File: config.mk
export PLATFORM = asap7
export DESIGN_NAME = fetch_queue_flat
export DESIGN_NICKNAME = d
export VERILOG_FILES = /design/src/rtl/fetch_queue_if.sv /design/src/rtl/fetch_queue.sv /design/src/flat_wrapper.sv
export SDC_FILE = /design/constraint.sdc
export NUM_CORES = 1
export LEC_CHECK = 0
export ABC_CLOCK_PERIOD_IN_PS = 158
export BUFFER_PORTS_ARGS = -buffer_cell BUFx2_ASAP7_75t_R
export CAP_MARGIN = 20
export CORE_ASPECT_RATIO = 0.7
export CORE_MARGIN = 1
export CORE_UTILIZATION = 30
export CORNER = BC
export CTS_BUF_LIST = BUFx2_ASAP7_75t_R BUFx4_ASAP7_75t_R BUFx8_ASAP7_75t_R
export DETAILED_ROUTE_END_ITERATION = 8
export PLACE_DENSITY = 0.56
export SYNTH_ARGS = -nofsm -noshare
export SYNTH_HDL_FRONTEND = slang
export SYNTH_SLANG_ARGS = --single-unit
File: constraint.sdc
# times in ps, capacitances in fF
create_clock -name clk -period 158 [get_ports clk]
set_input_delay 15.8 -clock clk [delete_from_list [all_inputs] [get_ports clk]]
set_output_delay 15.8 -clock clk [all_outputs]
set_load 3 [all_outputs]
File: src/rtl/fetch_queue_if.sv
// ---------------------------------------------------------------------------
// | fetch_queue_if : push/pop/flush bundle between PC stage, queue, ID stage |
// | Revision 1.0                                                            |
// ---------------------------------------------------------------------------
`default_nettype none

interface fetch_queue_if #(
  parameter int PTR_W = 2
);
  logic             flush;
  logic             push_valid;
  logic [31:0]      push_pc;
  logic [31:0]      push_inst;
  logic [7:0]       push_exc;
  logic             full;
  logic             pop_ready;
  logic             pop_valid;
  logic [31:0]      pop_pc;
  logic [31:0]      pop_inst;
  logic [7:0]       pop_exc;
  logic [PTR_W:0]   count;

  modport master (
    output flush, push_valid, push_pc, push_inst, push_exc, pop_ready,
    input  full, pop_valid, pop_pc, pop_inst, pop_exc, count
  );

  modport slave (
    input  flush, push_valid, push_pc, push_inst, push_exc, pop_ready,
    output full, pop_valid, pop_pc, pop_inst, pop_exc, count
  );
endinterface

`default_nettype wire

File: src/rtl/fetch_queue.sv
// ---------------------------------------------------------------------------
// | fetch_queue : instruction fetch FIFO between PC stage and ID stage       |
// | Optional same-cycle bypass when empty: define FETCH_QUEUE_BYPASS_EN      |
// | Revision 1.0                                                            |
// ---------------------------------------------------------------------------
`default_nettype none

module fetch_queue #(
  parameter int DEPTH = 4,
  parameter int PTR_W = 2
) (
  input  wire logic        clk,
  input  wire logic        rst_n,
  fetch_queue_if.slave     bus
);

  typedef struct packed {
    logic [31:0] pc;
    logic [31:0] inst;
    logic [7:0]  exc;
  } entry_t;

  localparam logic [PTR_W:0]   c_depth   = (PTR_W+1)'(DEPTH);
  localparam logic [PTR_W:0]   c_cnt_one = (PTR_W+1)'(1);
  localparam logic [PTR_W-1:0] c_ptr_one = PTR_W'(1);

  entry_t           r_mem [DEPTH];
  logic [PTR_W-1:0] r_wp;
  logic [PTR_W-1:0] r_rp;
  logic [PTR_W:0]   r_count;

  entry_t w_push_entry;
  entry_t w_head;
  logic   w_empty;
  logic   w_full;
  logic   w_bypass;
  logic   w_pop_valid;
  logic   w_push_fire;
  logic   w_pop_fire;
  logic   w_bypass_take;
  logic   w_wr;
  logic   w_rd;

  // A faulting fetch carries no usable instruction, so it is stored as a NOP.
  always_comb begin
    w_push_entry.pc   = bus.push_pc;
    w_push_entry.inst = (bus.push_exc != 8'h00) ? 32'h0000_0000 : bus.push_inst;
    w_push_entry.exc  = bus.push_exc;
  end

  assign w_empty = (r_count == '0);
  assign w_full  = (r_count == c_depth);

`ifdef FETCH_QUEUE_BYPASS_EN
  assign w_bypass = w_empty && bus.push_valid && !bus.flush;
`else
  assign w_bypass = 1'b0;
`endif

  assign w_pop_valid   = !w_empty || w_bypass;
  assign w_push_fire   = bus.push_valid && !w_full && !bus.flush;
  assign w_pop_fire    = w_pop_valid && bus.pop_ready && !bus.flush;
  // A bypassed entry consumed in the same cycle never touches the array.
  assign w_bypass_take = w_bypass && bus.pop_ready;
  assign w_wr          = w_push_fire && !w_bypass_take;
  assign w_rd          = w_pop_fire && !w_bypass_take;

  always_ff @(posedge clk) begin
    if (w_wr) begin
      r_mem[r_wp] <= w_push_entry;
    end
  end

  always_ff @(posedge clk or negedge rst_n) begin
    if (!rst_n) begin
      r_wp    <= '0;
      r_rp    <= '0;
      r_count <= '0;
    end else if (bus.flush) begin
      r_wp    <= '0;
      r_rp    <= '0;
      r_count <= '0;
    end else begin
      if (w_wr) begin
        r_wp <= r_wp + c_ptr_one;
      end
      if (w_rd) begin
        r_rp <= r_rp + c_ptr_one;
      end
      if (w_wr && !w_rd) begin
        r_count <= r_count + c_cnt_one;
      end else if (w_rd && !w_wr) begin
        r_count <= r_count - c_cnt_one;
      end
    end
  end

  always_comb begin
    w_head = '0;
    if (w_bypass) begin
      w_head = w_push_entry;
    end else if (!w_empty) begin
      w_head = r_mem[r_rp];
    end
  end

  assign bus.full      = w_full;
  assign bus.count     = r_count;
  assign bus.pop_valid = w_pop_valid;
  assign bus.pop_pc    = w_head.pc;
  assign bus.pop_inst  = w_head.inst;
  assign bus.pop_exc   = w_head.exc;

endmodule

`default_nettype wire
File: src/flat_wrapper.sv
// flat-port wrapper written by rule: the top's interface ports become plain ports
module fetch_queue_flat 
#(
  parameter int DEPTH = 4,
  parameter int PTR_W = 2
)
  (clk, rst_n, bus_flush, bus_push_valid, bus_push_pc, bus_push_inst, bus_push_exc, bus_pop_ready, bus_full, bus_pop_valid, bus_pop_pc, bus_pop_inst, bus_pop_exc, bus_count);
  fetch_queue_if #(.PTR_W(PTR_W)) bus_i ();
  input  wire logic clk;
  input  wire logic rst_n;
  input wire logic [$bits(bus_i.flush)-1:0] bus_flush;
  input wire logic [$bits(bus_i.push_valid)-1:0] bus_push_valid;
  input wire logic [$bits(bus_i.push_pc)-1:0] bus_push_pc;
  input wire logic [$bits(bus_i.push_inst)-1:0] bus_push_inst;
  input wire logic [$bits(bus_i.push_exc)-1:0] bus_push_exc;
  input wire logic [$bits(bus_i.pop_ready)-1:0] bus_pop_ready;
  output wire logic [$bits(bus_i.full)-1:0] bus_full;
  output wire logic [$bits(bus_i.pop_valid)-1:0] bus_pop_valid;
  output wire logic [$bits(bus_i.pop_pc)-1:0] bus_pop_pc;
  output wire logic [$bits(bus_i.pop_inst)-1:0] bus_pop_inst;
  output wire logic [$bits(bus_i.pop_exc)-1:0] bus_pop_exc;
  output wire logic [$bits(bus_i.count)-1:0] bus_count;
  assign bus_i.flush = bus_flush;
  assign bus_i.push_valid = bus_push_valid;
  assign bus_i.push_pc = bus_push_pc;
  assign bus_i.push_inst = bus_push_inst;
  assign bus_i.push_exc = bus_push_exc;
  assign bus_i.pop_ready = bus_pop_ready;
  assign bus_full = bus_i.full;
  assign bus_pop_valid = bus_i.pop_valid;
  assign bus_pop_pc = bus_i.pop_pc;
  assign bus_pop_inst = bus_i.pop_inst;
  assign bus_pop_exc = bus_i.pop_exc;
  assign bus_count = bus_i.count;
  fetch_queue #(.DEPTH(DEPTH), .PTR_W(PTR_W)) u_core (.clk(clk), .rst_n(rst_n), .bus(bus_i));
endmodule
**Yosys cells after proc, flatten, opt, wreduce, memory -nomap -nowiden**

Memory sizes are Yosys's and may differ from the RTL's.
Index checks and enable logic that the tools add are counted.

- Register bits: 7
- Memory bits (writable): 288
- Output and inout bits: 77
- Logic and storage cells: 36
- Memories kept: 1

- Add/sub/neg operators: 4
- Equal/unequal tests: 1
- Mux-type cells: 11
- Reductions and logical operators: 16

Memories:

| memory | words | bits a word | rd ports | clocked after Yosys merged registers in | wr ports | RTL line | source |
|---|---|---|---|---|---|---|---|
| u_core.r_mem | 4 | 72 | 1 | 0 | 1 | fetch_queue.sv:27 | `entry_t r_mem [DEPTH];` |

Operator list:

| kind | number |
|---|---|
| $mux W72 | 1 |
| $mux W32 | 1 |
| $mux W3 | 3 |
| $mux W2 | 4 |
| $reduce_bool A8 Y1 | 1 |
| $logic_and A1 B1 Y1 | 6 |
| $logic_not A1 Y1 | 5 |
| $add A2 B1 Y2 const B | 2 |
| $reduce_bool A2 Y1 | 2 |
| $add A3 B1 Y3 const B | 1 |
| $eq A3 B3 Y1 const B | 1 |
| $logic_not A3 Y1 | 1 |
| $reduce_bool A3 Y1 | 1 |
| $sub A3 B1 Y3 const B | 1 |
| $mux W1 | 2 |

**Logic depth before layout (Yosys ltp)**

- Depth in word-level cells: 9
- Gate-level depth with buffers: 7

**Least setup slack after synthesis**

OpenSTA, ideal clock, no wires.

- Path kind: register to register
- Start: reg u_core.r_count[0], in the netlist u_core.bus.count[0]
- End: mem u_core.r_mem[3][63] (netlist name)
- Library setup time: 15.0 ps
- Arrival time: 169.2 ps
- Data required time: 143.0 ps
- Setup slack: -26.2 ps
- Stages on the path, launching flop included: 8
- Path buffers: 3
- Period minus slack after synthesis: 184.2 ps
- Path through: DFFASRHQNx1 > BUFx6f > INVx3 > OA31x2 > AND4x1 > BUFx3 > BUFx6f > OA21x2

- Word-level cells in the longest chain between the ends: 6

RTL lines:

| element | RTL line | source |
|---|---|---|
| start, declared | fetch_queue.sv:30 | `logic [PTR_W:0] r_count;` |
| start signal, assigned | fetch_queue.sv:91 | `r_count <= r_count + c_cnt_one;` |
| start signal, assigned | fetch_queue.sv:93 | `r_count <= r_count - c_cnt_one;` |
| $eq A3 B3 Y1 | fetch_queue.sv:52 | `assign w_full = (r_count == c_depth);` |
| $logic_not A1 Y1 | fetch_queue.sv:61 | `assign w_push_fire = bus.push_valid && !w_full && !bus.flush;` |
| $logic_and A1 B1 Y1 (2 in a row) | fetch_queue.sv:61 |  |
| $mux W1 | fetch_queue.sv:69 | `if (w_wr) begin` |
| $mux W1 (implied by the code) | fetch_queue.sv:70 | `r_mem[r_wp] <= w_push_entry;` |
| end, declared | fetch_queue.sv:27 |  |

No other way between the ends.

**Final worst setup path**

- Start: reg u_core.r_rp[0]
- End: out bus_pop_inst[27]

- Word-level cells in the longest chain between the ends: 2

RTL lines:

| element | RTL line | source |
|---|---|---|
| start, declared | fetch_queue.sv:29 | `logic [PTR_W-1:0] r_rp;` |
| start signal, assigned | fetch_queue.sv:88 | `r_rp <= r_rp + c_ptr_one;` |
| $mem_v2 Z4 W72 | n/a |  |
| $mux W72 | fetch_queue.sv:102 | `end else if (!w_empty) begin` |
| end, declared | flat_wrapper.sv:20 | `output wire logic [$bits(bus_i.pop_inst)-1:0] bus_pop_inst;` |

No other way between the ends.

==> results by group <==
Pwr
  – Share of total power in the clock network: 26.1%
  – Sw frac: 28.1%
  – Static Leak: 215 nW
  – VDD IR max: 8850 uV
  – Combinational share of power: 27.2%
  – Int Pwr: 6.77 mW
  – Total power: 9.42 mW
  – Sequential fraction of design power: 46.7%
  – P per Cell Area: 32700 nW/um^2
  – Psw: 2.65 mW

Min path
  – Hold WC Path Type: in2reg

Run status
  – Failing checks: negative setup slack
  – Outcome: complete, but fails checks

Logic synthesis
  – Post-synth top area share: 39.2%
  – Post-synthesis instance area: 214 um^2
  – Syn avg cell area: 0.123 um^2
  – Post-synthesis sequential element count: 295
  – Post-Synthesis Cells: 1744
  – Sequential area share after synthesis: 40.4%
  – Fraction of registers with async set/reset: 2.37%
  – Post-synth cell types: 31
  – Dominant cell type by area after synthesis: DFFHQNx1
  – Yosys Warn Count: 1
  – Synth Flop Type: DFFHQNx1
  – Ranking of synthesized cells by area: DFFHQNx1 (39%), OA21x2 (9.2%), OA211x2 (7.9%)

Timing
  – Fin Setup TNS: -20575 ps
  – Endpoints failing setup: 372
  – Crit path time final: 259 ps
  – Maximum clock frequency: 3.86 GHz
  – Final setup margin: -101 ps
  – Slew Limit Fails: 0
  – Measured slew at the worst slew-check pin: 111 ps
  – Rel. slew slack: 65.2%
  – Final hold vios: 0
  – Final Skew: 3.80 ps
  – Unrepaired setup endpoints after global routing: yes
  – Fin crit share: 164%

Final layout
  – Non-Filler Instances: 2447
  – Final-stage net count: 2292
  – Share of layout cells above drive strength 1: 46.3%
  – Area grow syn2layout: 34.5%
  – # diodes: 0

Setup path
  – Crit Path Class: reg2out
  – Crit path DAT: 244 ps
  – CP Launch Type: flop
  – R2r setup slk: -70 ps
  – Worst Setup End Kind: output pin
  – Worst Path Max Fanout: 7
  – Req. time, crit path: 142 ps

Placement
  – GP Congestion: 0.555
  – Cells after DPL: 2079
  – PortBufs: 153
  – DPL Wire Length: 3980 um

GRT
  – Largest net degree at the start of global routing: 43
  – Gr usage total: 9.13%
  – Vias in the first global route: 16500
  – First-pass GRT wire length: 9440 um
  – Total gr overflow: 0

Clock network
  – Clk root buf: BUFx8
  – H-tree depth: 2
  – CTS buffer count: 36
  – Later-pin clock latency in the skew report: 64 ps
  – Clock Tree Buf Depth: 3
  – Clock sink count: 295
  – Clock Pin Slew Worst Setup and Hold Paths: 13 ps
  – CTS tree: built

Route
  – Vias: 18700
  – Routed WL per cell: 2.77 um
  – First-iteration detailed-routing DRC count: 324
  – Final ANT Viol Nets: 0
  – Wirelength, routed: 6790 um
  – DR vias/cell: 7.62
  – Residual DRC count: 0
  – DR pass1 iterations: 4

Run
  – Max-cap viol count: 0

Floorplanning
  – I/O pins: 154
  – Effective utilization at floorplan: 30.3%
  – Num rows: 82
  – Die X: 33.9 um
  – Die H: 24.4 um
  – Die ar.: 827 um^2
  – Core footprint: 707 um^2
-- per-stage QoR --
step | hold WS, ps | utilization, % | cell area [um^2] | worst slack (ps)
floorplan | -1.10 | - | 218 | -21.0
finish | 3.57 | 40.8 | 288 | -101
detailed placement | 21.1 | 33.4 | 236 | -40.1
global route | 0.548 | 40.8 | 288 | -109
CTS | 0.0484 | 38.7 | 273 | -99.4
global placement | 21.0 | 33.4 | 236 | -38.4
-- final cells by class --
type                       count  area [um^2]
tie                            7        0.306
sequential                   295         86.6
fill                        3353          418
clock inverter                 9        0.685
timing repair buffer         599         71.2
clock buffer                  55         8.40
inverter                     266         11.9
tap                          206         6.01
multi-input combinational   1010          103
-- cells in the mapped netlist, types with 2 or more instances --
library cell	number
BUFx3	11
BUFx2	145
BUFx6f	11
AOI21x1	34
AND4x1	2
OR3x1	107
BUFx4f	6
DFFASRHQNx1	7
INVx1	262
DFFHQNx1	288
NAND2x1	146
OAI21x1	98
AND2x2	4
AND3x1	79
OR4x1	147
OA211x2	146
XNOR2x2	2
INVx3	2
OA21x2	194
NOR2x1	2
AO21x1	41
-- sequential cells by signal (all words and copies together), names as in the netlist --
signal and count:
u_core.r_mem 288, u_core.r_wp 2, u_core.bus.count 3, u_core.r_rp 2
-- layer usage --
metal | track usage (%) | vias to the layer above | wire [um]
M1 | - | 6902 | -
M2 | 23.3 | 10300 | 2910
M3 | 16.9 | 1251 | 2990
M4 | 2.53 | 186 | 705
M5 | 1.87 | 3 | 179
M6 | 0 | 0 | 2
M7 | 0 | - | 0
-- cell families after synthesis --
group / share of synthesized area, %
other: 0.0204
buffers and inverters: 12.0
DFF: 40.4
and+or+nand+nor: 21.1
xor gates and xnor gates: 0.150
AOI/OAI and AO/OA: 26.3
-- power by group through the flow --
stage	clock [mW]	combinational, mW	sequential, mW
floorplan	0	1.80	4.44
global placement	0	2.12	4.48
detailed placement	0	2.15	4.48
CTS	2.48	2.45	4.40
global route	2.57	2.67	4.44
finish	2.46	2.56	4.40
-- cell usage in the layout, fill, tap and decap left out, drive strengths merged, types with 41 or more instances in the layout --
cell      n
OR3     107
OA211   146
DFFHQN  288
OAI21    98
AO21     41
INV     275
NAND2   148
OR4     147
AND3     79
OA21    194
BUF     654
-- final timing paths --
| path | to | start | depth (start not counted) |
|---|---|---|---|
| max reg2reg | u_core.r_mem[3][47]$_DFFE_PP_ | u_core.bus.count[2]$_DFFE_PN0P_ | 12 |
| min in group asynchronous | u_core.bus.count[0]$_DFFE_PN0P_ | rst_n | 6 |
| max in group asynchronous | u_core.r_rp[1]$_DFFE_PN0P_ | rst_n | 6 |
| max | bus_pop_inst[27] | u_core.r_rp[0]$_DFFE_PN0P_ | 7 |
| min reg2reg | u_core.r_mem[1][34]$_DFFE_PP_ | u_core.r_mem[1][34]$_DFFE_PP_ | 1 |
| min | u_core.r_mem[2][34]$_DFFE_PP_ | bus_push_inst[26] | 6 |
-- critical path, stage by stage (launching register included) --
cell         delay (ps)
DFFASRHQNx1          46
BUFx10               22
BUFx12f              16
BUFx12f              16
NAND2x1               6
OA211x2              25
OA21x2               21
BUFx6f               14
-- what timing repair did --
action,4_1_cts,5_1_grt
hold buffers,174,0
setup endpoints to repair,370,372
cloned,31,31
endpoints found under the hold margin,300,0
pin swaps,63,188
setup buffers,36,44
gates resized for setup,205,220
No activity file was read; power rests on OpenSTA's default activity.
